<file path="src/rtl/noc16_reg_bridge_pkg.sv">
// Shared definitions for the NOC16 register bridge: command codes,
// register addresses and the bridge FSM state type.
package noc16_pkg;

  localparam logic [7:0] CMD_WRITE = 8'h01;
  localparam logic [7:0] CMD_READ  = 8'h02;
  localparam logic [7:0] CMD_ECHO  = 8'h03;
  localparam logic [7:0] CMD_ACC   = 8'h04;
  localparam logic [7:0] CMD_CLR   = 8'h05;
  localparam logic [7:0] CMD_ERR   = 8'hFF;
  localparam logic [7:0] RSP_BIT   = 8'h80;

  localparam logic [7:0] ADDR_LEDS   = 8'd0;
  localparam logic [7:0] ADDR_SYND   = 8'd1;
  localparam logic [7:0] ADDR_WAYP   = 8'd2;
  localparam logic [7:0] ADDR_PC     = 8'd3;
  localparam logic [7:0] ADDR_SERIAL = 8'd4;
  localparam logic [7:0] ADDR_SW     = 8'd5;
  localparam logic [7:0] ADDR_ACC_LO = 8'd6;
  localparam logic [7:0] ADDR_ACC_HI = 8'd7;
  localparam logic [7:0] ADDR_LIMIT  = 8'd8;

  typedef enum logic [1:0] {
    ST_IDLE = 2'd0,
    ST_EXEC = 2'd1,
    ST_RESP = 2'd2
  } state_e;

endpackage

</file>
<file path="src/rtl/noc16_reg_bridge_if.sv">
// NOC16 service channel: Tx request flits into the bridge, Rx response flits out.
interface noc16_reg_bridge_if;
  logic [63:0] tx_data_lo;
  logic [7:0]  tx_data_cmd;
  logic        tx_data_valid;
  logic        tx_data_rdy;
  logic [63:0] rx_data_lo;
  logic [7:0]  rx_data_cmd;
  logic        rx_data_valid;
  logic        rx_data_rdy;

  modport master (
    output tx_data_lo, tx_data_cmd, tx_data_valid, rx_data_rdy,
    input  tx_data_rdy, rx_data_lo, rx_data_cmd, rx_data_valid
  );

  modport slave (
    input  tx_data_lo, tx_data_cmd, tx_data_valid, rx_data_rdy,
    output tx_data_rdy, rx_data_lo, rx_data_cmd, rx_data_valid
  );
endinterface

</file>
<file path="src/rtl/noc16_reg_bridge_sync2.sv">
// Two-flop synchronizer for asynchronous level inputs, async active-high reset.
module sync2 #(
  parameter int unsigned WIDTH = 8
) (
  input  logic             clk,
  input  logic             reset,
  input  logic [WIDTH-1:0] d_i,
  output logic [WIDTH-1:0] q_o
);
  logic [WIDTH-1:0] meta_q;
  logic [WIDTH-1:0] sync_q;

  always_ff @(posedge clk or posedge reset) begin
    if (reset) begin
      meta_q <= '0;
      sync_q <= '0;
    end else begin
      meta_q <= d_i;
      sync_q <= meta_q;
    end
  end

  assign q_o = sync_q;
endmodule

</file>
<file path="src/rtl/noc16_reg_bridge.sv">
// NOC16 register bridge: one request at a time; IDLE captures the flit, EXEC applies
// side effects and registers the response, RESP holds it until the Rx handshake.
module noc16_reg_bridge
  import noc16_pkg::*;
#(
  parameter logic [31:0] SERIAL_NUMBER = 32'd1236
) (
  input  logic              clk,
  input  logic              reset,
  noc16_reg_bridge_if.slave bus,
  input  logic [7:0]        gpio_switches,
  output logic [7:0]        gpio_leds,
  output logic [7:0]        abend_syndrome,
  output logic [7:0]        manual_waypoint,
  output logic [4:0]        pc_export,
  output logic [31:0]       result_hi,
  output logic [31:0]       result_lo
);
  state_e      state_q, state_d;
  logic        rdy_en_q;
  logic [7:0]  cmd_q, cmd_d;
  logic [63:0] pay_q, pay_d;
  logic [7:0]  leds_q, leds_d;
  logic [7:0]  synd_q, synd_d;
  logic [7:0]  wayp_q, wayp_d;
  logic [4:0]  pc_q, pc_d;
  logic [63:0] acc_q, acc_d;
  logic [7:0]  rsp_cmd_q, rsp_cmd_d;
  logic [63:0] rsp_lo_q, rsp_lo_d;
  logic [7:0]  sw_sync;
  logic [7:0]  addr;
  logic [31:0] rd_word;
  logic        err;

  sync2 #(.WIDTH(8)) u_sw_sync (
    .clk   (clk),
    .reset (reset),
    .d_i   (gpio_switches),
    .q_o   (sw_sync)
  );

  assign addr = pay_q[63:56];

  always_comb begin
    rd_word = '0;
    case (addr)
      ADDR_LEDS:   rd_word = {24'b0, leds_q};
      ADDR_SYND:   rd_word = {24'b0, synd_q};
      ADDR_WAYP:   rd_word = {24'b0, wayp_q};
      ADDR_PC:     rd_word = {27'b0, pc_q};
      ADDR_SERIAL: rd_word = SERIAL_NUMBER;
      ADDR_SW:     rd_word = {24'b0, sw_sync};
      ADDR_ACC_LO: rd_word = acc_q[31:0];
      ADDR_ACC_HI: rd_word = acc_q[63:32];
      default:     rd_word = '0;
    endcase
  end

  always_comb begin
    state_d   = state_q;
    cmd_d     = cmd_q;
    pay_d     = pay_q;
    leds_d    = leds_q;
    synd_d    = synd_q;
    wayp_d    = wayp_q;
    pc_d      = pc_q;
    acc_d     = acc_q;
    rsp_cmd_d = rsp_cmd_q;
    rsp_lo_d  = rsp_lo_q;
    err       = 1'b0;
    unique case (state_q)
      ST_IDLE: begin
        if (rdy_en_q && bus.tx_data_valid) begin
          cmd_d   = bus.tx_data_cmd;
          pay_d   = bus.tx_data_lo;
          state_d = ST_EXEC;
        end
      end
      ST_EXEC: begin
        state_d   = ST_RESP;
        rsp_cmd_d = cmd_q | RSP_BIT;
        rsp_lo_d  = '0;
        case (cmd_q)
          CMD_WRITE: begin
            case (addr)
              ADDR_LEDS: begin leds_d = pay_q[7:0]; rsp_lo_d = {56'b0, pay_q[7:0]}; end
              ADDR_SYND: begin synd_d = pay_q[7:0]; rsp_lo_d = {56'b0, pay_q[7:0]}; end
              ADDR_WAYP: begin wayp_d = pay_q[7:0]; rsp_lo_d = {56'b0, pay_q[7:0]}; end
              ADDR_PC:   begin pc_d   = pay_q[4:0]; rsp_lo_d = {59'b0, pay_q[4:0]}; end
              default:   err = 1'b1;
            endcase
          end
          CMD_READ: begin
            if (addr < ADDR_LIMIT) rsp_lo_d = {32'b0, rd_word};
            else                   err      = 1'b1;
          end
          CMD_ECHO: rsp_lo_d = pay_q;
          CMD_ACC: begin
            acc_d    = acc_q + pay_q;
            rsp_lo_d = acc_q + pay_q;
          end
          CMD_CLR:  acc_d = '0;
          default:  err = 1'b1;
        endcase
        // Error flits override the success response; register updates above are not taken on any error path.
        if (err) begin
          rsp_cmd_d = CMD_ERR;
          rsp_lo_d  = {56'b0, cmd_q};
        end
      end
      ST_RESP: begin
        if (bus.rx_data_rdy) state_d = ST_IDLE;
      end
      default: state_d = ST_IDLE;
    endcase
  end

  always_ff @(posedge clk or posedge reset) begin
    if (reset) begin
      state_q   <= ST_IDLE;
      rdy_en_q  <= 1'b0;
      cmd_q     <= '0;
      pay_q     <= '0;
      leds_q    <= '0;
      synd_q    <= '0;
      wayp_q    <= '0;
      pc_q      <= '0;
      acc_q     <= '0;
      rsp_cmd_q <= '0;
      rsp_lo_q  <= '0;
    end else begin
      state_q   <= state_d;
      rdy_en_q  <= 1'b1;
      cmd_q     <= cmd_d;
      pay_q     <= pay_d;
      leds_q    <= leds_d;
      synd_q    <= synd_d;
      wayp_q    <= wayp_d;
      pc_q      <= pc_d;
      acc_q     <= acc_d;
      rsp_cmd_q <= rsp_cmd_d;
      rsp_lo_q  <= rsp_lo_d;
    end
  end

  // Ready comes only from registered state so there is no valid-to-ready path.
  assign bus.tx_data_rdy   = (state_q == ST_IDLE) && rdy_en_q;
  assign bus.rx_data_valid = (state_q == ST_RESP);
  assign bus.rx_data_cmd   = rsp_cmd_q;
  assign bus.rx_data_lo    = rsp_lo_q;

  assign gpio_leds       = leds_q;
  assign abend_syndrome  = synd_q;
  assign manual_waypoint = wayp_q;
  assign pc_export       = pc_q;
  assign result_hi       = acc_q[63:32];
  assign result_lo       = acc_q[31:0];
endmodule

</file>
<file path="src/flat_wrapper.sv">
// flat-port wrapper written by rule: the top's interface ports become plain ports
module noc16_reg_bridge_flat import noc16_pkg::*;
#(
  parameter logic [31:0] SERIAL_NUMBER = 32'd1236
)
  (clk, reset, gpio_switches, gpio_leds, abend_syndrome, manual_waypoint, pc_export, result_hi, result_lo, bus_tx_data_lo, bus_tx_data_cmd, bus_tx_data_valid, bus_rx_data_rdy, bus_tx_data_rdy, bus_rx_data_lo, bus_rx_data_cmd, bus_rx_data_valid);
  noc16_reg_bridge_if bus_i ();
  input  logic clk;
  input  logic reset;
  input  logic [7:0] gpio_switches;
  output logic [7:0] gpio_leds;
  output logic [7:0] abend_syndrome;
  output logic [7:0] manual_waypoint;
  output logic [4:0] pc_export;
  output logic [31:0] result_hi;
  output logic [31:0] result_lo;
  input wire logic [$bits(bus_i.tx_data_lo)-1:0] bus_tx_data_lo;
  input wire logic [$bits(bus_i.tx_data_cmd)-1:0] bus_tx_data_cmd;
  input wire logic [$bits(bus_i.tx_data_valid)-1:0] bus_tx_data_valid;
  input wire logic [$bits(bus_i.rx_data_rdy)-1:0] bus_rx_data_rdy;
  output wire logic [$bits(bus_i.tx_data_rdy)-1:0] bus_tx_data_rdy;
  output wire logic [$bits(bus_i.rx_data_lo)-1:0] bus_rx_data_lo;
  output wire logic [$bits(bus_i.rx_data_cmd)-1:0] bus_rx_data_cmd;
  output wire logic [$bits(bus_i.rx_data_valid)-1:0] bus_rx_data_valid;
  assign bus_i.tx_data_lo = bus_tx_data_lo;
  assign bus_i.tx_data_cmd = bus_tx_data_cmd;
  assign bus_i.tx_data_valid = bus_tx_data_valid;
  assign bus_i.rx_data_rdy = bus_rx_data_rdy;
  assign bus_tx_data_rdy = bus_i.tx_data_rdy;
  assign bus_rx_data_lo = bus_i.rx_data_lo;
  assign bus_rx_data_cmd = bus_i.rx_data_cmd;
  assign bus_rx_data_valid = bus_i.rx_data_valid;
  noc16_reg_bridge #(.SERIAL_NUMBER(SERIAL_NUMBER)) u_core (.clk(clk), .reset(reset), .bus(bus_i), .gpio_switches(gpio_switches), .gpio_leds(gpio_leds), .abend_syndrome(abend_syndrome), .manual_waypoint(manual_waypoint), .pc_export(pc_export), .result_hi(result_hi), .result_lo(result_lo));
endmodule
</file>
<file path="config.mk">
export PLATFORM = ihp-sg13g2
export DESIGN_NAME = noc16_reg_bridge_flat
export DESIGN_NICKNAME = d
export VERILOG_FILES = /design/src/rtl/noc16_reg_bridge_pkg.sv /design/src/rtl/noc16_reg_bridge_if.sv /design/src/rtl/noc16_reg_bridge_sync2.sv /design/src/rtl/noc16_reg_bridge.sv /design/src/flat_wrapper.sv
export SDC_FILE = /design/constraint.sdc
export NUM_CORES = 1
export LEC_CHECK = 0
export BUFFER_PORTS_ARGS = -buffer_cell sg13g2_buf_2
export CAP_MARGIN = 20
export CORE_MARGIN = 20
export CORE_UTILIZATION = 36
export DETAILED_ROUTE_END_ITERATION = 12
export PLACE_DENSITY_LB_ADDON = 0.12
export SYNTH_ARGS = -nofsm -noshare
export SYNTH_HDL_FRONTEND = slang
export SYNTH_SLANG_ARGS = --single-unit
</file>
<file path="constraint.sdc">
create_clock -name clk -period 10 [get_ports clk]
set_input_delay 3 -clock clk [delete_from_list [all_inputs] [get_ports clk]]
set_output_delay 3 -clock clk [all_outputs]
set_load 0.1 [all_outputs]
</file>
Word level (Yosys, flattened, before mapping)
Index checks and enable logic that the tools add are counted.
Word-level totals
  register bits after elaboration: 256
  logic and storage cells: 60
  bits of input ports: 84
  output and inout port bits: 167
Cells by class
  reductions and logical operators: 15
  add/subtract/negate cells: 1
  equality and inequality tests: 16
  mux-type cells: 14
  magnitude comparators: 1
Operators by type and width (count)
  $pmux 32 s8: 1
  $pmux 64 s4: 1
  $pmux 64 s2: 1
  $add 64x64->64: 1
  $mux 64: 1
  $eq 8x3->1 const B: 6
  $eq 8x2->1 const B: 4
  $mux 32: 1
  $eq 8x1->1 const B: 2
  $pmux 8 s2: 1
  $reduce_and 3->1: 4
  $logic_not 8->1: 1
  $lt 8x4->1 const B: 1
  $mux 7: 1
  $pmux 2 s3: 1
  $reduce_and 2->1: 3
  $reduce_or 3->1: 2
  $mux 2: 2
  $reduce_or 4->1: 1
  $mux 1: 3
  $pmux 1 s3: 1
  $eq 2x1->1 const B: 1
  $eq 2x2->1 const B: 1
  $logic_and 1x1->1: 2
  other kinds (4): 4

Logic depth before layout (Yosys ltp)
Gate-level depths: netlist of run 1.
  depth in word-level cells: 6
  gate-level depth with buffers: 19
  gate-level depth less buffers: 13

Hierarchy
From an unflattened synthesis of run 1, not the netlist that was laid out.
Second synthesis, totals
  cell total of the unflattened synthesis: 1995
  area, all modules: 29443.3 µm²
Modules (own cells, without submodules)
  noc16_reg_bridge: area each 28652.2 µm², seq. area each 11610.3 µm², cells each 1978, times used 1
  sync2: area each 791.1 µm², seq. area each 783.8 µm², cells each 17, times used 1

Worst setup path after synthesis of run 1
Ideal clock, no wire load.
  path type: register to output
  start: register u_core.state_q[0]
  end: output bus_tx_data_rdy
  slack: 5.853 ns
  stages on the path, launching flop included: 2
  required time: 7.000 ns
  arrival: 1.147 ns
  path buffers: 0
  path through: dfrbpq_1 -> nor3_1
On the way
  cells in the longest elaborated chain, start to end: 2
RTL lines
  from (decl): RTL line noc16_reg_bridge.sv:19  | state_e state_q, state_d;
  from (signal assigned): RTL line noc16_reg_bridge.sv:132  | state_q <= state_d;
  $logic_not 2->1: RTL line noc16_reg_bridge.sv:147  | assign bus.tx_data_rdy = (state_q == ST_IDLE) && rdy_en_q;
  $logic_and 1x1->1: RTL line noc16_reg_bridge.sv:147
  to (decl): RTL line flat_wrapper.sv:21  | output wire logic [$bits(bus_i.tx_data_rdy)-1:0] bus_tx_data_rdy;
No other way between the ends.

==> flow_summary.ini, run 1 <==
[global_routing]
track_usage_pct = 9.874
grt_max_degree = 9
grt.busiest_layer = Metal2
globalRoutemetal2Util_pct = 23.18
antenna_found_initial = 0
grt_overflow = 0
use_metal3_pct = 16.79
metal4_usage_pct = 0.1371
grt_pass1_vias = 15720
grt_pass1_wl_mm = 124.1

[cells_and_area]
diodes = 0
drive_gt1_share_pct = 13.95
fillerInstances = 5312
final_area_um2 = 33800
fin_nets = 2386
layout.cells.non_filler = 2301
area_growth_pct = 9.345
fin_util_pct = 40.18

[sta]
drv_slew = 0
fmax_mhz = 224.5
finalClockSkew_ps = 14.78
timing.slew.headroom_pct = 68.19
drv_fanout = 0
period_minus_slack_ps = 4455
hold_violations = 0
post-route-period-util_pct = 44.55
fin_tns_setup_ps = 0
grt_setup_unrepaired = false
finalSetupViolCount = 0
tightest_slew_ps = 797.6

[clock_tree]
insertion_delay_ps = 280
tritoncts = built
cts_hold_buf = 0
numClockSinks = 253
cts_setup_buffers = 0
cts-root-buf = buf_16
cts_inserted_buffers = 41
htree_levels = 3
clk_pin_slew_ps = 30
cts-resized-gates = 0
cts_buffer_depth = 3

[synth]
ys_seq_area_share_pct = 40.10
syn-cell-area_um2 = 30910
yosysWarnings = 1
syn_area_per_cell_um2 = 14.85
synth_cell_types = 41
syn_nets = 2166
synthCells = 2082
ys_ff_latch = 253
ys.flop_type = dfrbpq_1

[power_and_ir_drop]
ir_drop_uv = 4652
power.density_nw_per_um2 = 103.5
p_leak_nw = 3314

[status]
run_status = completed

[critical_path]
crit_start = reset
cp_max_fo = 8
critPathMostFrequentCell = buf_1
start_kind = primary input
crit_arrival_ps = 4540
path_cells = buf_2 -> inv_1 -> buf_1 -> buf_1 -> buf_1 -> buf_1 -> buf_1 -> buf_1
critPathCaptureType = async pin
worstSetupPathType = primary input to async pin
crit_path_max_incr_delay_ps = 260
reg2reg_from = u_core.pay_q[59]
required_ps = 10080
crit_slowest_cell = buf_1

[place]
post-dp-hpwl_mm = 70.12
io_buffers = 250
placed_cell_area_um2 = 31920
routabilityCongestion = 0.5297
dpl.cell_count = 2259

[floorplan]
core_um2 = 84120
nWellTaps = 0
die_h_um = 333.0
die_x_um = 333.0
boundaryPins = 251
die_area_um2 = 110900
start_util_pct = 36.75
placement_rows = 76

[hold_path]
hp-class = register to register
worstHoldStart = u_core.u_sw_sync.meta_q[4]

[routing]
num_vias = 15610
drt_iter0_drc = 944
drt-pass1-iter-count = 5
drt-total-wl_mm = 86.10
route.detailed.drc = 0
wire_per_inst_um = 37.42
via_per_inst = 6.784
ant_nets = 0

[run]
maxCapViolCount = 0
-- cells in the mapped netlist (10+ instances only) --
master    instances  area [um2]
mux2_1           97        1760
a21o_1           51       647.7
buf_8            17       401.0
nor2_1          152        1103
nor2b_1          39       353.8
a21oi_1          83       753.0
nand3_1          50       453.6
buf_2            49       444.5
nand3b_1         10       127.0
and2_1           48       435.5
nor3_1           51       462.7
nand2b_1         24       217.7
buf_4            19       275.8
a22oi_1          85       922.1
buf_1           181        1314
a221oi_1         50       725.8
o21ai_1         257        2332
nor4_1           15       163.3
dfrbpq_1        253       12390
inv_1            72       391.9
nand2_1         231        1677
nand4_1          15       163.3
or2_1            28       254.0
xnor2_1          89        1292
and3_1           11       139.7
xor2_1           53       769.3
-- where the power goes --
| group | internal (W) | switching, W |
|---|---|---|
| registers | 0.00155 | 0.000137 |
| logic | 0.000271 | 0.000603 |
| clock network | 0.000604 | 0.000328 |
| total | 0.00243 | 0.00107 |
-- flip-flops by register name, summed over array words and instances, names as in the netlist --
signal	count
u_core.manual_waypoint	8
u_core.pay_q	64
u_core.rdy_en_q	1
u_core.acc_q	64
u_core.bus.rx_data_cmd	5
u_core.abend_syndrome	8
u_core.gpio_leds	8
u_core.bus.rx_data_lo	64
u_core.cmd_q	8
u_core.u_sw_sync.q_o	8
u_core.pc_export	5
u_core.state_q	2
u_core.u_sw_sync.meta_q	8
-- placed cells by master (no fill, tap or decap), types with 3 or more instances in the layout --
cell        n
o21ai_1   257
dfrbpq_1  253
buf_2     250
nand2_1   231
buf_1     199
nor2_1    152
mux2_1     97
xnor2_1    89
a22oi_1    85
a21oi_1    83
inv_1      72
xor2_1     53
nor3_1     51
a21o_1     51
a221oi_1   50
nand3_1    50
and2_1     48
buf_16     41
nor2b_1    39
or2_1      28
nand2b_1   24
nand4_1    15
nor4_1     15
and3_1     11
nand3b_1   10
and4_1      8
nor4_2      6
nor2_2      5
a21oi_2     5
or3_1       4
or4_1       4
nand2_2     3
a21o_2      3
-- cells by family (layout without fill, tap and decap cells) --
kind of cell    count (synthesis)  after routing  share of synthesized area, %
mux                            97             97                         5.694
xor+xnor                      142            142                         6.669
other cells                     1              1                       0.02348
buf+inv                       344            563                         10.03
compound gates                534            534                         17.78
flops                         253            253                         40.10
simple gates                  711            711                         19.71
-- worst max-delay path: cells and delay by family --
family	cells	cell delay, ps
buffers and inverters	8	1520
-- per-layer routing --
layer | share of wire, % | routed length [um]
Metal2 | 50 | 42650
Metal3 | 47 | 40370
Metal4 | 3.5 | 3044
Metal5 | 0.038 | 33
-- worst paths after layout --
| path | endpoint | slack (ps) | cells after the start |
|---|---|---|---|
| setup / recovery | u_core.bus.rx_data_lo[20] | 5550 | 8 |
| hold / removal | u_core.u_sw_sync.q_o[4] | 190 | 0 |
| setup reg to reg | u_core.acc_q[17] | 6540 | 11 |
| hold reg to reg | u_core.u_sw_sync.q_o[4] | 190 | 0 |
| max in group clk | u_core.pay_q[18] | 5730 | 7 |
| min in group asynchronous | u_core.bus.rx_data_cmd[2] | 3140 | 2 |
-- layout make-up --
type                       count  area [um2]  area share (%)
multi-input combinational   1484       15410           45.60
sequential                   253       12390           36.67
timing repair buffer         449        3712           10.98
clock buffer                  42        1883           5.572
inverter                      72       391.9           1.159
tie                            1       7.258         0.02147
-- metrics by stage --
stage / power (W) / setup WS, ps / hold slack [ps]
2_1_floorplan: 0.002404 / 2517 / 183.6
3_3_place_gp: 0.002564 / 5249 / 186.6
3_5_place_dp: 0.002569 / 5193 / 185.6
4_1_cts: 0.003501 / 5522 / 189.2
5_1_grt: 0.003626 / 5424 / 189.1
6_report: 0.003498 / 5545 / 190.1
Note: power is estimated with default switching activity, not from simulation.
==> run 2: changes to the inputs <==
==> constraint.sdc (replaced) <==
create_clock -name clk -period 3.6 [get_ports clk]
set_input_delay 1.08 -clock clk [delete_from_list [all_inputs] [get_ports clk]]
set_output_delay 1.08 -clock clk [all_outputs]
set_load 0.1 [all_outputs]
==> run 2 against run 1 <==
  * Worst setup slack got worse by 4800 ps
  * Clock skew fell by 2.4 ps
  * Combinational power rose to 2.8 times the previous value
  * Worst hold slack got worse by 0.88 ps
  * Global-route usage rose by 0.22 points
  * Non-clock buffer count rose by 17
  * Sequential power rose to 2.8 times the previous value
  * Sequential share of layout area fell by 0.16 points
  * Via count barely moved
  * Power rose to 2.8 times the previous value
  * Cell count rose by 0.74%
  * Wire length rose by 2.5%
==> flow_summary.ini, run 2 (synthesis gave the netlist of run 1 again) <==
[hold_path]
hold_end = u_core.u_sw_sync.q_o[5]
hp-class = register to register
min_path_cells = 0
worstHoldStart = u_core.u_sw_sync.meta_q[5]

[cells_and_area]
diodes = 0
layout_commonest_cell = o21ai_1
fin_nets = 2403
area_growth_pct = 9.832
drive_gt1_share_pct = 14.15
fillerInstances = 5333
layout.cells.non_filler = 2318
final_area_um2 = 33950
final_cell_mix = o21ai_1 (257), buf_2 (255), dfrbpq_1 (253), nand2_1 (231), buf_1 (210)

[place]
routabilityCongestion = 0.5361
preCtsSetupSlack_ps = 806.3
post-dp-hpwl_mm = 71.13
placed_cell_area_um2 = 32070
dpl.cell_count = 2276
io_buffers = 250

[clock_tree]
cts_hold_buf = 0
tritoncts = built
cts-root-buf = buf_16
clk_pin_slew_ps = 30
cts_buffer_depth = 3
insertion_delay_ps = 280
htree_levels = 3
cts_setup_buffers = 0
cts-resized-gates = 0
cts_inserted_buffers = 41
numClockSinks = 253

[floorplan]
boundaryPins = 251
start_util_pct = 36.75
nWellTaps = 0
die_area_um2 = 110900
placement_rows = 76
die_h_um = 333.0
die_x_um = 333.0
core_um2 = 84120

[global_routing]
grt_pass1_vias = 15420
track_usage_pct = 10.09
antenna_found_initial = 0
grt_max_degree = 9
grt_pass1_wl_mm = 125.8
grt_overflow = 0

[routing]
num_vias = 15610
wl_metal3_mm = 41.67
ant_nets = 0
dr_wl_metal4_mm = 2.783
drt_iter0_drc = 984
via_per_inst = 6.736
wire_per_inst_um = 38.09
route.detailed.drc = 0
drt-metal2-wl_mm = 43.81
drt-total-wl_mm = 88.29
drt-pass1-iter-count = 5

[sta]
grt_setup_unrepaired = false
post-route-period-util_pct = 78.72
finalSetupViolCount = 0
tightest_slew_ps = 781.9
hold_violations = 0
setup_ws_ps = 766.2
period_minus_slack_ps = 2834
timing.slew.headroom_pct = 68.82
drv_fanout = 0
fmax_mhz = 352.9
finalClockSkew_ps = 12.34
fin_tns_setup_ps = 0
drv_slew = 0

[power_and_ir_drop]
power.density_nw_per_um2 = 286.4
ir_drop_uv = 10490
p_leak_nw = 3303

[run]
maxCapViolCount = 0

[critical_path]
r2r_end = u_core.acc_q[28]
crit_arrival_ps = 2980
critPathCaptureType = register
worstSetupPathType = register to register
worst-r2r-cell-count = 14
crit_start = u_core.pay_q[2]
start_kind = register
cp_max_fo = 6
reg2reg_from = u_core.pay_q[2]
r2r_setup_slack_ps = 770
required_ps = 3750

[status]
run_status = completed
==> run 2: changes by cell type in the layout (fill, tap and decap cells not counted) <==
cell,delta
inv_1,-1
buf_8,+1
inv_2,+1
buf_2,+5
buf_1,+11
==> run 2: routing by layer <==
layer	vias up	part of all wire (%)	global-route usage, %
Metal5	-	0.033	0
Metal2	7422	50	23.64
Metal3	438	47	17.20
Metal1	7749	-	-
Metal4	4	3.2	0.1561
==> run 2: worst max-delay path: stages (launching register included) <==
cell and delay, ps:
dfrbpq_1 230, buf_1 150, or2_1 150, and2_1 80, a221oi_1 240, a21oi_2 190, o21ai_1 220, nand2_1 120
a221oi_1 300, o21ai_1 130, a21o_1 190, o21ai_1 320, a21o_1 200, a21o_1 110, nand3_1 70
==> run 2: worst max-delay path by stage <==
stage | endpoint | slack, ps | cells after the start
5_1_grt | u_core.bus.rx_data_lo[28] | 580 | 14
3_3_place_gp | u_core.bus.rx_data_lo[28] | 840 | 14
6_report | u_core.acc_q[28] | 770 | 14
2_1_floorplan | u_core.abend_syndrome[0] | 150 | 1
4_1_cts | u_core.acc_q[47] | 790 | 14
3_5_place_dp | u_core.acc_q[47] | 810 | 14
==> run 2: power by group <==
group          switching [W]  internal, W
clock network       0.000911      0.00168
registers           0.000370      0.00431
logic                0.00170     0.000754
total                0.00298      0.00674
==> run 2: cell type report <==
cell class / instances / area [um2] / share of cell area [%]
multi-input cells: 1484 / 15410 / 45.39
flip-flops and latches: 253 / 12390 / 36.51
repair buffers: 466 / 3861 / 11.37
clock buffers: 42 / 1883 / 5.547
inverters: 72 / 393.7 / 1.160
tie cells: 1 / 7.258 / 0.02138
==> run 2: through the flow <==
| step | hold WS, ps | util (%) | power (W) |
|---|---|---|---|
| 5_1_grt | 189.4 | 40.36 | 0.01007 |
| 2_1_floorplan | 183.6 | - | 0.006644 |
| 6_report | 189.2 | 40.36 | 0.009723 |
| 3_5_place_dp | 184.2 | 38.12 | 0.007143 |
| 3_3_place_gp | 185.0 | 38.12 | 0.007127 |
| 4_1_cts | 185.1 | 40.36 | 0.009738 |
==> run 3: changes to the inputs <==
==> constraint.sdc (replaced) <==
create_clock -name clk -period 2.84 [get_ports clk]
set_input_delay 0.852 -clock clk [delete_from_list [all_inputs] [get_ports clk]]
set_output_delay 0.852 -clock clk [all_outputs]
set_load 0.1 [all_outputs]
==> run 3 against run 2 <==
  * Maximum frequency up 7.4%
  * Wire length grew 0.98%
  * Clock power grew 27%
  * Cell count is 1.7% higher
  * Sequential power rose by 27%
  * Clock-buffer cell count stayed put
  * Die area stayed put
  * Combinational power increased by 29%
  * First-iteration DRC count down 11%
==> flow_summary.ini, run 3 (synthesis gave the netlist of run 1 again) <==
[status]
run_status = completed

[sta]
drv_slew = 0
period_minus_slack_ps = 2638
finalSetupViolCount = 0
fin_tns_setup_ps = 0
finalClockSkew_ps = 10.53
drv_fanout = 0
setup_ws_ps = 201.6
grt_setup_unrepaired = false
timing.slew.headroom_pct = 81.63
post-route-period-util_pct = 92.90
hold_violations = 0
tightest_slew_ps = 460.6
fmax_mhz = 379.0
hold_slack_ps = 191.3

[critical_path]
worstSetupPathType = register to register
cp_max_fo = 6
start_kind = register
crit_path_max_incr_delay_ps = 230
path_cells = buf_1 -> xnor2_1 -> nor4_2 -> nand2_2 -> nor4_1 -> o21ai_1 -> and2_1 -> a221oi_1 -> o21ai_1 -> nand3_1 -> nand3_1 -> xnor2_1 -> mux2_1 -> a22oi_1
crit_slowest_cell = dfrbpq_1
cp_top_family = simple AND/OR/NAND/NOR gates
required_ps = 2980
critPathCaptureType = register
cp_num_buf_inv = 1
crit_arrival_ps = 2770

[floorplan]
start_util_pct = 36.75
placement_rows = 76
boundaryPins = 251
die_area_um2 = 110900
die_h_um = 333.0
nWellTaps = 0
core_um2 = 84120
die_x_um = 333.0

[routing]
num_vias = 15870
drt-pass1-iter-count = 4
drt-total-wl_mm = 89.15
wire_per_inst_um = 37.81
ant_nets = 0
route.detailed.drc = 0
via_per_inst = 6.732
drt_iter0_drc = 875

[power_and_ir_drop]
p_switching_w = 0.003774
pwr-share-clk_pct = 26.5
power.density_nw_per_um2 = 359.4
p_int_w = 0.008579
pwr-share-comb_pct = 25.5
finalPower_w = 0.01236
swShare_pct = 30.54
p_leak_nw = 3280
ir_drop_uv = 10870
seq_power_share_pct = 48.0

[clock_tree]
cts-root-buf = buf_16
cts_inserted_buffers = 41
numClockSinks = 253
tritoncts = built
htree_levels = 3
insertion_delay_ps = 270
cts_buffer_depth = 3
clk_pin_slew_ps = 30
cts_hold_buf = 0

[hold_path]
hp-class = register to register

[run]
maxCapViolCount = 0

[cells_and_area]
diodes = 0
layout_commonest_cell = buf_2
final_area_um2 = 34380
drive_gt1_share_pct = 14.84
fillerInstances = 5328
final_cell_mix = buf_2 (267), o21ai_1 (257), dfrbpq_1 (253), nand2_1 (231), buf_1 (228)
fin_nets = 2443
area_growth_pct = 11.23

[place]
routabilityCongestion = 0.5338
preCtsSetupSlack_ps = 35.56
io_buffers = 250
post-dp-hpwl_mm = 72.57
placed_cell_area_um2 = 32450

[global_routing]
grt_max_degree = 9
grt_overflow = 0
grt_pass1_wl_mm = 127.4
antenna_found_initial = 0
track_usage_pct = 10.21
grt_pass1_vias = 15890
==> run 3: cell count changes in the layout (fill, tap and decap cells not counted), sizes merged <==
cell and change:
buf +40
==> run 3: stage by stage <==
| stage | util, % | instances |
|---|---|---|
| 2_1_floorplan | - | 2082 |
| 3_3_place_gp | 38.58 | 2311 |
| 3_5_place_dp | 38.58 | 2311 |
| 4_1_cts | 40.82 | 2353 |
| 5_1_grt | 40.88 | 2358 |
| 6_report | 40.88 | 2358 |
==> run 3: final timing paths <==
path	startpoint	slack [ps]	to	depth (start not counted)
min in group asynchronous	reset	900	u_core.bus.rx_data_lo[58]	3
min reg2reg	u_core.u_sw_sync.meta_q[0]	190	u_core.u_sw_sync.q_o[0]	0
min	u_core.u_sw_sync.meta_q[0]	190	u_core.u_sw_sync.q_o[0]	0
max in group asynchronous	reset	1220	u_core.u_sw_sync.meta_q[6]	5
max	u_core.acc_q[27]	200	u_core.bus.rx_data_lo[52]	14
max reg2reg	u_core.acc_q[27]	200	u_core.bus.rx_data_lo[52]	14
==> run 3: cell type report <==
type	instances	area, um2	share of cell area [%]
Multi-Input combinational cell	1484	15410	44.82
Sequential cell	253	12390	36.05
Timing Repair Buffer	506	4291	12.48
Clock buffer	42	1883	5.477
Inverter	72	397.4	1.156
Tie cell	1	7.258	0.02111
==> run 3: power groups by stage <==
| stage | Clock (W) | Sequential (W) | Combinational [W] |
|---|---|---|---|
| floorplan | 0 | 0.00636 | 0.00204 |
| global placement | 0 | 0.00596 | 0.00312 |
| detailed placement | 0 | 0.00597 | 0.00313 |
| CTS | 0.00330 | 0.00594 | 0.00314 |
| global route | 0.00343 | 0.00600 | 0.00339 |
| finish | 0.00328 | 0.00593 | 0.00315 |
==> run 3: what timing repair did <==
action                                 in CTS  in global routing
endpoints found under the hold margin       0                  0
setup endpoints to repair                   0                 33
setup buffers                               0                  5
resized for setup                           0                  0
==> run 3: metal layers <==
metal   global-route usage [%]  up-vias  wire (um)
Metal2                   24.03     7613      44310
Metal1                       -     7843          -
Metal3                   17.26      404      41820
Metal5                       0        -         79
Metal4                  0.2132       13       2941
